### src/rtl/matrix_pkg.sv
// Shared default geometry for the systolic output deskew path.
// The skew-side delay blocks and the deskew top use the same defaults,
// so lane count, lane width and FIFO depth all come from this package.
package matrix_pkg;

  localparam int N_DEFAULT     = 4;   // systolic output lanes
  localparam int W_DEFAULT     = 16;  // bits per lane
  localparam int DEPTH_DEFAULT = 4;   // aligned rows buffered at the output

endpackage : matrix_pkg

### src/rtl/deskew_fifo.sv
// First-word fall-through row FIFO for the deskew block.
// The head entry is visible combinationally while the FIFO is non-empty,
// and the output reads as zero when the FIFO is empty. A write made while
// the FIFO is empty becomes visible only from the next cycle. Reading and
// writing in the same cycle is allowed at every occupancy, including full.
module deskew_fifo
  import matrix_pkg::*;
#(
  parameter int WIDTH = N_DEFAULT * W_DEFAULT,
  parameter int DEPTH = DEPTH_DEFAULT
) (
  input  logic             clk,
  input  logic             reset,
  input  logic             wr_en,
  input  logic [WIDTH-1:0] wr_data,
  input  logic             rd_en,
  output logic [WIDTH-1:0] rd_data,
  output logic             not_empty,
  output logic             full
);

  localparam int AW = (DEPTH > 1) ? $clog2(DEPTH) : 1;

  logic [WIDTH-1:0] mem [DEPTH];
  logic [AW-1:0]    wr_ptr_reg;
  logic [AW-1:0]    rd_ptr_reg;
  logic [AW:0]      count_reg;
  logic             do_wr;
  logic             do_rd;

  assign full      = (count_reg == (AW+1)'(DEPTH));
  assign not_empty = (count_reg != '0);
  assign do_rd     = rd_en & not_empty;
  // A pop in the same cycle frees the slot that a full FIFO needs.
  assign do_wr     = wr_en & (~full | do_rd);
  assign rd_data   = not_empty ? mem[rd_ptr_reg] : '0;

  // Row storage: written at the tail, never reset.
  always_ff @(posedge clk) begin
    if (do_wr) begin
      mem[wr_ptr_reg] <= wr_data;
    end
  end

  // Pointers and occupancy. The pointers wrap naturally because DEPTH is a power of two.
  always_ff @(posedge clk) begin
    if (reset) begin
      wr_ptr_reg <= '0;
      rd_ptr_reg <= '0;
      count_reg  <= '0;
    end else begin
      if (do_wr) wr_ptr_reg <= wr_ptr_reg + 1'b1;
      if (do_rd) rd_ptr_reg <= rd_ptr_reg + 1'b1;
      case ({do_wr, do_rd})
        2'b10:   count_reg <= count_reg + 1'b1;
        2'b01:   count_reg <= count_reg - 1'b1;
        default: count_reg <= count_reg;
      endcase
    end
  end

endmodule : deskew_fifo

### src/rtl/matrix_deskew.sv
// Realigns the skewed output rows of a systolic array. The lane i element
// of a row arrives i cycles after lane 0. Lane i is delayed by N-i
// registers, so every lane of a row reaches the alignment point in the
// same cycle. Complete rows are pushed into a small FWFT FIFO. Partial rows
// and rows dropped because the FIFO is full set sticky error flags.
module matrix_deskew
  import matrix_pkg::*;
#(
  parameter int N     = N_DEFAULT,
  parameter int W     = W_DEFAULT,
  parameter int DEPTH = DEPTH_DEFAULT
) (
  input  logic           clk,
  input  logic           reset,
  input  logic [N-1:0]   in_valid,
  input  logic [N*W-1:0] in_data,
  output logic           out_valid,
  input  logic           out_ready,
  output logic [N*W-1:0] out_data,
  output logic           overflow,
  output logic           align_err,
  output logic [15:0]    rows_out
);

  logic [N-1:0]   dly_valid;
  logic [N*W-1:0] dly_data;
  logic           row_valid;
  logic           row_partial;
  logic           fifo_full;
  logic           rd;
  logic           wr;
  logic           drop;
  logic           overflow_reg;
  logic           align_err_reg;
  logic [15:0]    rows_out_reg;

  genvar gi;
  generate
    for (gi = 0; gi < N; gi++) begin : g_lane
      localparam int STAGES = N - gi;
      logic [STAGES-1:0] v_reg;
      logic [W-1:0]      d_reg [STAGES];

      // Valid chain for this lane. Reset flushes any row that is in flight.
      always_ff @(posedge clk) begin
        if (reset) begin
          v_reg <= '0;
        end else begin
          v_reg[0] <= in_valid[gi];
          for (int k = 1; k < STAGES; k++) v_reg[k] <= v_reg[k-1];
        end
      end

      // Data chain, which moves in lockstep with the valid chain. It is not reset.
      always_ff @(posedge clk) begin
        d_reg[0] <= in_data[gi*W +: W];
        for (int k = 1; k < STAGES; k++) d_reg[k] <= d_reg[k-1];
      end

      assign dly_valid[gi]        = v_reg[STAGES-1];
      assign dly_data[gi*W +: W]  = d_reg[STAGES-1];
    end
  endgenerate

  assign row_valid   = &dly_valid;
  assign row_partial = (|dly_valid) & ~row_valid;
  assign rd          = out_valid & out_ready;
  assign wr          = row_valid & (~fifo_full | rd);
  assign drop        = row_valid & fifo_full & ~rd;

  deskew_fifo #(
    .WIDTH (N*W),
    .DEPTH (DEPTH)
  ) u_fifo (
    .clk       (clk),
    .reset     (reset),
    .wr_en     (wr),
    .wr_data   (dly_data),
    .rd_en     (rd),
    .rd_data   (out_data),
    .not_empty (out_valid),
    .full      (fifo_full)
  );

  // Sticky error flags and the handoff counter. Only reset clears them.
  always_ff @(posedge clk) begin
    if (reset) begin
      overflow_reg  <= 1'b0;
      align_err_reg <= 1'b0;
      rows_out_reg  <= '0;
    end else begin
      if (drop)        overflow_reg  <= 1'b1;
      if (row_partial) align_err_reg <= 1'b1;
      if (rd)          rows_out_reg  <= rows_out_reg + 1'b1;
    end
  end

  assign overflow  = overflow_reg;
  assign align_err = align_err_reg;
  assign rows_out  = rows_out_reg;

endmodule : matrix_deskew
### config.mk
export PLATFORM = ihp-sg13g2
export DESIGN_NAME = matrix_deskew
export DESIGN_NICKNAME = d
export VERILOG_FILES = /design/src/rtl/matrix_pkg.sv /design/src/rtl/deskew_fifo.sv /design/src/rtl/matrix_deskew.sv
export SDC_FILE = /design/constraint.sdc
export NUM_CORES = 1
export LEC_CHECK = 0
export CORE_MARGIN = 20
export CORE_UTILIZATION = 44
export DETAILED_ROUTE_END_ITERATION = 10
export DONT_BUFFER_PORTS = 1
export PLACE_DENSITY_LB_ADDON = 0.3
export SLEW_MARGIN = 20
export SYNTH_ARGS = -nofsm -noshare
export SYNTH_HDL_FRONTEND = slang
export SYNTH_SLANG_ARGS = --single-unit
### constraint.sdc
create_clock -name clk -period 1 [get_ports clk]
set_input_delay 0.2 -clock clk [delete_from_list [all_inputs] [get_ports clk]]
set_output_delay 0.2 -clock clk [all_outputs]
set_load 0.1 [all_outputs]
After elaboration in Yosys (flattened, before gate mapping):

Memories as Yosys holds them, arrays and structs flattened. A register that Yosys moved wholly into a read port is not among the register bits.
Index checks and enable logic that the tools add are counted.

* bits in registers: 35
* memory bits (writable): 416
* input port bits: 71
* output and inout port bits: 83
* logic and storage cells: 45
* memories kept: 5

Memory list
* u_fifo.mem: words 4, width 64, rd ports 1, clocked after Yosys merged registers in 1, wr ports 1, line deskew_fifo.sv:24 `logic [WIDTH-1:0] mem [DEPTH];`
* g_lane[0].d_reg: words 4, width 16, rd ports 4, clocked after Yosys merged registers in 0, wr ports 4, line matrix_deskew.sv:42 `logic [W-1:0] d_reg [STAGES];`
* g_lane[1].d_reg: words 3, width 16, rd ports 3, clocked after Yosys merged registers in 0, wr ports 3, line matrix_deskew.sv:42
* g_lane[2].d_reg: words 2, width 16, rd ports 2, clocked after Yosys merged registers in 0, wr ports 2, line matrix_deskew.sv:42
* g_lane[3].d_reg: words 1, width 16, rd ports 1, clocked after Yosys merged registers in 0, wr ports 1, line matrix_deskew.sv:42

* add/subtract/negate cells: 5
* equality and inequality tests: 3
* mux-type cells: 6
* bitwise operators: 12
* reduce and logical (&&, ||, !) cells: 4

Operator list (number)
* 64-bit two-way mux: 1
* 16-bit by 1-bit adder with 16-bit output (second input constant): 1
* 1-bit AND: 7
* 3-bit one-hot mux with 2 select lines: 1
* 2-bit by 1-bit adder with 2-bit output (second input constant): 2
* 2-bit two-way mux: 2
* 4-bit AND reduction: 1
* 4-bit OR reduction: 1
* 3-bit by 1-bit adder with 3-bit output (second input constant): 1
* 3-bit equality test (second input constant): 1
* 1-bit NOT: 3
* 3-bit nonzero test: 1
* 3-bit by 1-bit subtractor with 3-bit output (second input constant): 1
* 2-bit by 1-bit equality test with 1-bit output (second input constant): 1
* 2-bit equality test (second input constant): 1
* 1-bit two-way mux: 2
* 1-bit bitwise OR: 2
* 2-bit nonzero test: 1

Logic depth before layout (Yosys ltp):

Gate-level depths: netlist of the first run.

* depth in word-level cells: 7
* mapped depth: 8
* mapped depth without buffers: 5

Hierarchy:

A second synthesis of the first run with hierarchy kept.

* cells, all modules: 1027
* area, all modules: 32162.1 um^2

Modules (own cells, without submodules)
* deskew_fifo: times used 1, cells each 751, area an instance 22090.3 um^2
* matrix_deskew: times used 1, cells each 276, area an instance 10071.7 um^2

Worst setup path before layout of the first run:

OpenSTA, ideal clock, no wires.

* path kind: reg-to-output
* from: register u_fifo.count_reg[0]
* to: output port out_data[54]
* data arrival time: 1256 ps
* required time: 800 ps
* setup slack: -456 ps
* stages on the path, launching flop included: 6
* cell sequence: dfrbpq_1 buf_2 nor3_2 inv_2 buf_1 and2_1

* word-level cells in the longest chain between the ends: 2

Ends and longest elaborated chain
* start, declared: line deskew_fifo.sv:27 `logic [AW:0] count_reg;`
* start signal, assigned: line deskew_fifo.sv:55 `2'b10: count_reg <= count_reg + 1'b1;`
* start signal, assigned: line deskew_fifo.sv:56 `2'b01: count_reg <= count_reg - 1'b1;`
* start signal, assigned: line deskew_fifo.sv:57 `default: count_reg <= count_reg;`
* 3-bit nonzero test: line deskew_fifo.sv:32 `assign not_empty = (count_reg != '0);`
* net out_valid: line matrix_deskew.sv:17 `output logic out_valid,`
* 64-bit two-way mux: line deskew_fifo.sv:36 `assign rd_data = not_empty ? mem[rd_ptr_reg] : '0;`
* end, declared: line matrix_deskew.sv:19 `output logic [N*W-1:0] out_data,`

The timed path passes the listed nets, and every way through them passes these cells.

==> results by group, run 1 <==
Power and ir drop
  – Clock Power Share: 40.5%
  – Internal power: 36.6 mW
  – Pwr Total: 42.5 mW
  – Sw Ratio: 13.8%
  – Comb pwr share: 1.1%
  – Reg power frac: 58.4%
  – Leakage: 2120 nW
  – PD cells: 883 nW/um^2
  – Switch Pwr: 5.88 mW
  – Peak VDD IR: 0.0137 V

Floorplan
  – Die width: 312 um
  – Die H: 312 um
  – Tap cells: 0
  – Io pins: 154
  – Rows: 71
  – Initial core utilization: 44.6%
  – Area of the core: 72900 sq um
  – Die ar.: 97300 sq um

Worst hold path
  – Hold WC Path Type: primary input to flip-flop

Finish
  – Layout area overhead: 48.1%
  – Share of layout cells above drive strength 1: 21.9%
  – Layout Cells excl Fill: 1849
  – Nets: 1914
  – Number of flip-flops in the largest register: 256
  – Diodes inserted: 0
  – Commonest non-fill, non-tap cell in the layout: tiehi
  – Commonest non-fill, non-tap cells in the layout: tiehi, dfrbpq_1, mux2_1

Global route
  – Initial antenna violation count: 0
  – First-pass GRT wire length: 80900 um
  – Largest net degree at the start of global routing: 34
  – Gr ovfl total: 0
  – Gr usage total: 7.13%
  – Vias in the first global route: 10.9k

Clocking
  – CTS clk-pin slew, worst paths: 0.03 ns
  – CTS Buffer Depth: 3
  – Sink Count: 453
  – H-Tree Depth: 4
  – Clock Latency Late Sink: 0.40 ns
  – CTS tree: built
  – CTS Root Cell: buf_8
  – Num CTS Buffers: 74

Placed design
  – Hpwl dp: 36100 um
  – Placer congestion estimate: 0.508
  – Placed insts: 1629
  – Port Buffers: 0
  – Post-Place Worst Slack: -0.269 ns

Routing
  – Top Layer Used: Metal5
  – Final wirelength: 53600 um
  – Drt drc: 0
  – WL Metal4: 379 um
  – Wire length on Metal3: 22600 um
  – Vias post-DR: 9741
  – DRT Metal2 WL: 30600 um
  – Iter 0 DRT Violations: 292
  – Post-DRT Antenna Nets: 0
  – Wire per inst: 29.0 um
  – Drt pass-1 iters: 4
  – Drt via density: 5.27

Timing
  – Max-fanout violation count: 1
  – WHS: 0.0401 ns
  – RSZ-0062 raised after global routing: true
  – Fin Clk Skew: 0.00544 ns
  – Max-slew headroom: 91.2%
  – Fmax achieved: 663 MHz
  – Endpoints failing setup: 339
  – Crit path time final: 1.51 ns
  – Final Worst Setup Slack: -0.509 ns
  – Tcrit/Tclk final: 151%
  – Final hold vios: 0
  – Slew Limit Fails: 0
  – Least-Margin Pin Slew: 0.221 ns

Yosys
  – Synth Register Bits: 453
  – Top cells by area, synth: dfrbpq_1, mux2_1, mux4_1, buf_16, and2_1
  – Cells after Synth: 1028
  – Mean post-synth cell area: 31.6 sq um
  – Sequential share of the synthesized area: 68.2%
  – Synth top area share: 68.2%
  – Post-synthesis cell area: 32500 sq um
  – Largest area contributor in the netlist: dfrbpq_1
  – Ys Warns: 2
  – Main flop type after synthesis: dfrbpq_1
  – Synth cell types: 36

Worst setup path
  – Worst path required time: 0.80 ns
  – Critical Path AT: 1.31 ns
  – CP Max Fanout: 8
  – CP Capture Type: output port
  – Setup crit start kind: flip-flop
  – Crit Path Class: flip-flop to output port

Outcome
  – Failing checks: max-fanout violations, negative setup slack
  – Status: complete, but fails checks

Flow run
  – MaxCap Viol Count: 0
## synthesized netlist by cell type, types with 2 or more instances
library cell  count
nand4_1           5
nor2_1           17
nand2_1           6
mux2_1          257
buf_8            10
or4_1             3
nor3_2            2
nor3_1            4
o21ai_1           9
nand3_1          12
xnor2_1           4
nor2b_1          11
a21oi_1          13
buf_4             6
buf_1            14
and3_1            3
mux4_1           64
or3_1             5
inv_1             6
buf_16           18
nand3b_1          5
buf_2            16
xor2_1            7
dfrbpq_1        453
and2_1           67
## routing by layer
metal | GRT usage [%] | vias to the layer above
Metal5 | 0 | -
Metal4 | 0 | 4
Metal3 | 11.2 | 73
Metal2 | 18.0 | 4346
Metal1 | - | 5318
## cell families after synthesis
kind of cell / share of synthesized area (%)
muxes: 21.8
other: 0.0223
and+or+nand+nor: 4.29
xor gates and xnor gates: 0.491
buffers and inverters: 4.38
AOI/OAI and AO/OA: 0.742
DFF: 68.2
## cell type report
| class | count | area, sq um |
|---|---|---|
| multi-input cells | 503 | 9060 |
| inverters | 7 | 43.5 |
| repair buffers | 351 | 9870 |
| tie cells | 453 | 3290 |
| flip-flops and latches | 453 | 22200 |
| fillers | 2895 | 24700 |
| clock buffers | 82 | 3680 |
## power groups by stage
stage,sequential (mW),clock [mW],combinational [mW]
floorplan,24.9,0,0.211
detailed placement,25.0,0,0.213
global route,24.8,18.1,0.525
CTS,24.8,17.5,0.418
finish,24.8,17.2,0.462
global placement,25.0,0,0.212
## worst paths after layout
kind	from	end	slack, ns	depth (start not counted)
max reg2reg	g_lane[0].v_reg[3]	u_fifo.mem[3][5]	-0.28	9
min reg2reg	g_lane[1].d_reg[0][17]	g_lane[1].d_reg[0][33]	0.19	0
min	out_ready	u_fifo.count_reg[1]	0.04	3
max	flip-flop	out_data[24]	-0.51	5
## what timing repair did
action / 4_1_cts / 5_1_grt
setup buffers: 32 / 34
hold buffers: 75 / 1
setup endpoints to repair: 356 / 358
pin swaps: 45 / 27
hold endpoints to repair: 101 / 1
resized for setup: 187 / 67
## per-stage QoR
step | setup TNS [ns] | util, % | instance area [sq um]
global route | -123.26 | 66.1 | 48200
CTS | -90.40 | 64.9 | 47300
global placement | -57.26 | 54.9 | 40000
floorplan | -19.42 | - | 36500
detailed placement | -61.00 | 54.9 | 40000
finish | -91.04 | 66.1 | 48200
## critical path: stages (launching register included)
cell and delay (ns):
dfrbpq_2 0.23, buf_16 0.11, buf_16 0.08, mux4_1 0.26
and2_2 0.13, buf_16 0.09
Note: power is estimated with default switching activity, not from simulation.
==> run 2: changes to the inputs <==
Settings changed: PLACE_DENSITY set to 0.71, PLACE_DENSITY_LB_ADDON 0.3 to not set.
==> results by group, run 2 (same netlist as run 1, synthesis figures left out) <==
Timing
  – Least-Margin Pin Slew: 0.218 ns (-0.00304 ns)
  – Tcrit/Tclk final: 153% (+2.0 points)
  – Max-slew headroom: 91.3% (+0.12 points)
  – RSZ-0062 raised after global routing: true
  – Max-fanout violation count: 1 (unchanged)
  – Fin Clk Skew: 0.00779 ns (+0.00235 ns)
  – Crit path time final: 1.53 ns (+0.0196 ns)
  – Slew Limit Fails: 0 (unchanged)
  – Setup TNS: -83.33 ns (+7.71 ns)
  – WHS: 0.0243 ns (-0.0158 ns)
  – Final Worst Setup Slack: -0.529 ns (-0.0196 ns)
  – Final hold vios: 0 (unchanged)
  – Fmax achieved: 654 MHz (-1.3%)
  – Endpoints failing setup: 343 (+1.2%)

Clocking
  – Num CTS Buffers: 74 (unchanged)
  – Clock Latency Late Sink: 0.40 ns (about the same)
  – CTS Buffer Depth: 3 (unchanged)
  – CTS Root Cell: buf_8
  – Sink Count: 453 (unchanged)
  – H-Tree Depth: 4 (unchanged)
  – CTS clk-pin slew, worst paths: 0.03 ns (about the same)
  – CTS tree: built

Worst setup path
  – Critical Path AT: 1.33 ns (+0.02 ns)
  – Crit path buf inv count: 3 (unchanged)
  – CP Cell Sequence: buf_8, buf_8, mux4_1, and2_2, buf_16
  – Worst path required time: 0.80 ns (about the same)
  – Family with the most delay on the worst path: buffers and inverters
  – CP Max Fanout: 7 (-1)
  – Most frequent CP cell: buf_8
  – R2R setup slack: -0.23 ns (+0.05 ns)
  – Setup crit start kind: flip-flop
  – CP Capture Type: output port
  – Slowest CP cell: dfrbpq_2
  – Crit Path Class: flip-flop to output port
  – CP peak stage delay: 0.24 ns (-0.02 ns)

Routing
  – Wire per inst: 28.7 um (-1.1%)
  – Drt drc: 0 (unchanged)
  – Final wirelength: 52400 um (-2.3%)
  – Drt via density: 5.23 (-0.64%)
  – Drt pass-1 iters: 4 (unchanged)
  – Iter 0 DRT Violations: 349 (+20%)
  – Post-DRT Antenna Nets: 0 (unchanged)
  – Vias post-DR: 9558 (-1.9%)

Global route
  – Initial antenna violation count: 0 (unchanged)
  – First-pass GRT wire length: 79000 um (-2.4%)
  – Gr ovfl total: 0 (unchanged)
  – Largest net degree at the start of global routing: 38 (+12%)
  – Gr usage total: 6.93% (-0.19 points)
  – Vias in the first global route: 10.7k (-2.0%)

Floorplan
  – Area of the core: 72900 sq um (unchanged)
  – Die width: 312 um (unchanged)
  – Io pins: 154 (unchanged)
  – Die H: 312 um (unchanged)
  – Initial core utilization: 44.6% (unchanged)
  – Die ar.: 97300 sq um (unchanged)
  – Tap cells: 0 (unchanged)
  – Rows: 71 (unchanged)

Finish
  – Commonest non-fill, non-tap cell in the layout: tiehi
  – Fillcell total: 2929 (+1.2%)
  – Nets: 1891 (-1.2%)
  – Layout area overhead: 45.0%
  – Final core area utilization: 64.7% (-1.4 points)
  – Commonest non-fill, non-tap cells in the layout: tiehi, dfrbpq_1, mux2_1
  – Share of layout cells above drive strength 1: 21.0% (-0.87 points)
  – Number of flip-flops in the largest register: 256 (unchanged)
  – Diodes inserted: 0 (unchanged)
  – Layout Cells excl Fill: 1826 (-1.2%)

Outcome
  – Failing checks: max-fanout violations, negative setup slack
  – Status: complete, but fails checks

Worst hold path
  – Hold WC Path Type: primary input to flip-flop

Placed design
  – Hpwl dp: 35500 um (-1.7%)
  – Placed insts: 1617 (-0.74%)
  – Port Buffers: 0 (unchanged)
  – Placer congestion estimate: 0.506 (-0.26%)

Flow run
  – MaxCap Viol Count: 0 (unchanged)

Power and ir drop
  – Leakage: 2160 nW (+1.8%)
  – Pwr Total: 42.4 mW (-0.14%)
  – Peak VDD IR: 0.0140 V (+2.8%)
  – PD cells: 900 nW/um^2 (+2.0%)
run 2: cell types whose count changed in the layout (fill, tap and decap cells not counted), sizes merged:
cell	change
dlygate4sd2	-1
buf	-18
dlygate4sd3	-4
run 2: power by group:
group | internal, mW | total, mW | switching, mW
clock network | 11.8 | 17.2 | 5.43
logic | 0.181 | 0.454 | 0.272
registers | 24.7 | 24.8 | 0.126
total | 36.6 | 42.4 | 5.83
run 2: path summary, 6_finish.rpt:
kind | startpoint | endpoint | cells after the start
setup reg to reg | g_lane[3].v_reg | u_fifo.mem[0][63] | 7
setup / recovery | flip-flop | out_data[2] | 5
hold / removal | out_ready | u_fifo.count_reg[1] | 3
hold reg to reg | g_lane[2].d_reg[0][0] | g_lane[2].d_reg[0][16] | 0
run 2: tightest hold or removal path, delay by kind of cell:
family / cells / cell delay [ns]
compound gates: 1 / 0.06
simple gates: 2 / 0.12
run 2: final cells by class:
class / count / area [sq um] / area share, %
repair buffers: 328 / 8850 / 18.8
clock buffers: 82 / 3680 / 7.79
inverters: 7 / 43.5 / 0.0923
multi-input cells: 503 / 9080 / 19.2
tie cells: 453 / 3290 / 6.97
flip-flops and latches: 453 / 22200 / 47.1
run 2: layer usage:
metal / wire [um] / share of wire [%] / vias up / GRT usage, %
Metal1: - / - / 5256 / -
Metal4: 449 / 0.86 / 0 / 0
Metal2: 30000 / 57 / 4224 / 17.7
Metal3: 21900 / 42 / 78 / 10.7
Metal5: 0 / 0 / - / 0
run 2: per-stage QoR:
stage	setup slack, ns	instance area (sq um)
detailed placement	-0.254	39800
floorplan	-0.172	36500
global placement	-0.249	39800
finish	-0.529	47200
CTS	-0.592	46700
global route	-0.627	47200
run 2: repair_timing:
item,4_1_cts,5_1_grt
pin swaps,45,10
endpoints found under the hold margin,101,0
endpoints found under the setup margin,359,355
setup buffers,31,20
resized for setup,162,31
hold buffers,71,0
==> run 3: changes to the inputs <==
Settings changed: PLACE_DENSITY 0.71 to 0.69.
Clock period 1 ns to 1.53 ns, I/O delays scaled along.
==> results by group, run 3 (same netlist as run 1, synthesis figures left out) <==
Power and ir drop
  – Leakage: 2270 nW (+5.1%)
  – Pwr Total: 27.7 mW (-35%)
  – Peak VDD IR: 0.00849 V (-40%)
  – PD cells: 648 nW/um^2 (-28%)

Worst setup path
  – Critical Path AT: 1.30 ns (-0.03 ns)
  – Worst path required time: 1.22 ns (+0.42 ns)
  – Setup crit start kind: flip-flop
  – Crit Path Class: flip-flop to output port
  – CP Max Fanout: 8 (+1)
  – CP Capture Type: output port

Global route
  – Initial antenna violation count: 0 (unchanged)
  – Vias in the first global route: 10.2k (-4.6%)
  – First-pass GRT wire length: 75100 um (-4.9%)
  – Gr ovfl total: 0 (unchanged)
  – Gr usage total: 6.61% (-0.32 points)
  – Largest net degree at the start of global routing: 36 (-5.3%)

Timing
  – Fin Clk Skew: 0.00747 ns (-0.000325 ns)
  – Max-fanout violation count: 1 (unchanged)
  – Least-Margin Pin Slew: 0.503 ns (+0.284 ns)
  – Setup TNS: -3.55 ns (+79.78 ns)
  – Tcrit/Tclk final: 105%
  – Fmax achieved: 621 MHz
  – RSZ-0062 raised after global routing: true
  – Endpoints failing setup: 63 (-82%)
  – Max-slew headroom: 80.0% (-11 points)
  – Final Worst Setup Slack: -0.0794 ns (+0.449 ns)
  – Slew Limit Fails: 0 (unchanged)
  – Final hold vios: 0 (unchanged)
  – WHS: 0.0433 ns (+0.0190 ns)
  – Crit path time final: 1.61 ns

Routing
  – Post-DRT Antenna Nets: 0 (unchanged)
  – Iter 0 DRT Violations: 226 (-35%)
  – Drt via density: 5.21 (-0.45%)
  – Drt drc: 0 (unchanged)
  – Wire per inst: 27.9 um (-2.6%)
  – Drt pass-1 iters: 4 (unchanged)
  – Final wirelength: 49200 um (-6.1%)
  – Vias post-DR: 9176 (-4.0%)

Finish
  – Layout Cells excl Fill: 1761 (-3.6%)
  – Commonest non-fill, non-tap cell in the layout: tiehi
  – Number of flip-flops in the largest register: 256 (unchanged)
  – Final core area utilization: 58.7% (-6.0 points)
  – Layout area overhead: 31.5%
  – Nets: 1826 (-3.4%)
  – Diodes inserted: 0 (unchanged)
  – Share of layout cells above drive strength 1: 13.8% (-7.2 points)
  – Commonest non-fill, non-tap cells in the layout: tiehi, dfrbpq_1, mux2_1

Clocking
  – Num CTS Buffers: 74 (unchanged)
  – CTS Root Cell: buf_8
  – CTS clk-pin slew, worst paths: 0.02 ns (about the same)
  – H-Tree Depth: 4 (unchanged)
  – CTS tree: built
  – Clock Latency Late Sink: 0.40 ns (about the same)
  – CTS Buffer Depth: 3 (unchanged)
  – Sink Count: 453 (unchanged)

Placed design
  – Hpwl dp: 35100 um (-1.3%)
  – Placed insts: 1592 (-1.5%)
  – Port Buffers: 0 (unchanged)
  – Placer congestion estimate: 0.508 (+0.36%)

Floorplan
  – Area of the core: 72900 sq um (unchanged)
  – Die ar.: 97300 sq um (unchanged)
  – Die width: 312 um (unchanged)
  – Initial core utilization: 44.6% (unchanged)
  – Tap cells: 0 (unchanged)
  – Rows: 71 (unchanged)
  – Io pins: 154 (unchanged)
  – Die H: 312 um (unchanged)

Outcome
  – Status: complete, but fails checks
  – Failing checks: max-fanout violations, negative setup slack

Worst hold path
  – Hold WC Path Type: primary input to flip-flop

Flow run
  – MaxCap Viol Count: 0 (unchanged)
[run 3: changes by cell type in the layout (fill, tap and decap cells not counted), sizes merged]
cell / delta
buf: -63
dlygate4sd3: -2
[run 3: critical path: stages (launching register included)]
cell and delay, ns:
dfrbpq_2 0.24, buf_16 0.12, mux4_1 0.31, and2_1 0.12
buf_8 0.11
[run 3: layout make-up]
type | count | area [sq um]
Fill cell | 3374 | 30100
Sequential cell | 453 | 22200
Multi-Input combinational cell | 503 | 8940
Timing Repair Buffer | 263 | 4640
Clock buffer | 82 | 3680
Tie cell | 453 | 3290
Inverter | 7 | 39.9
[run 3: timing repair]
item	CTS	global route
resized for setup	59	17
setup buffers	9	4
endpoints found under the hold margin	100	0
setup endpoints to repair	65	108
pin swaps	12	4
hold buffers	69	0
[run 3: layer usage]
layer | up-vias | track usage (%) | routed length [um] | share of wire (%)
Metal4 | 0 | 0.0698 | 521 | 1.1
Metal5 | - | 0 | 0 | 0
Metal2 | 3995 | 17.4 | 28800 | 59
Metal1 | 5119 | - | - | -
Metal3 | 62 | 9.78 | 19900 | 40
[run 3: path summary, 6_finish.rpt]
check        cells past startpoint  slack (ns)             startpoint               endpoint
max                              4       -0.08              flip-flop           out_data[43]
min                              2        0.04              out_ready    u_fifo.count_reg[1]
max reg2reg                      7        0.13    u_fifo.count_reg[1]      u_fifo.mem[0][25]
min reg2reg                      0        0.19  g_lane[0].d_reg[0][0]  g_lane[0].d_reg[1][0]
[run 3: per-stage QoR]
stage          instance area [sq um]  setup WS (ns)
2_1_floorplan                  35800         0.0536
3_3_place_gp                   37200         0.0847
3_5_place_dp                   37200         0.0731
4_1_cts                        42600         -0.151
5_1_grt                        42800         -0.192
6_report                       42800        -0.0794
[run 3: power by group]
part / switching (mW) / internal [mW] / total [mW]
clock network: 3.55 / 7.68 / 11.2
registers: 0.0864 / 16.1 / 16.2
logic: 0.158 / 0.110 / 0.269
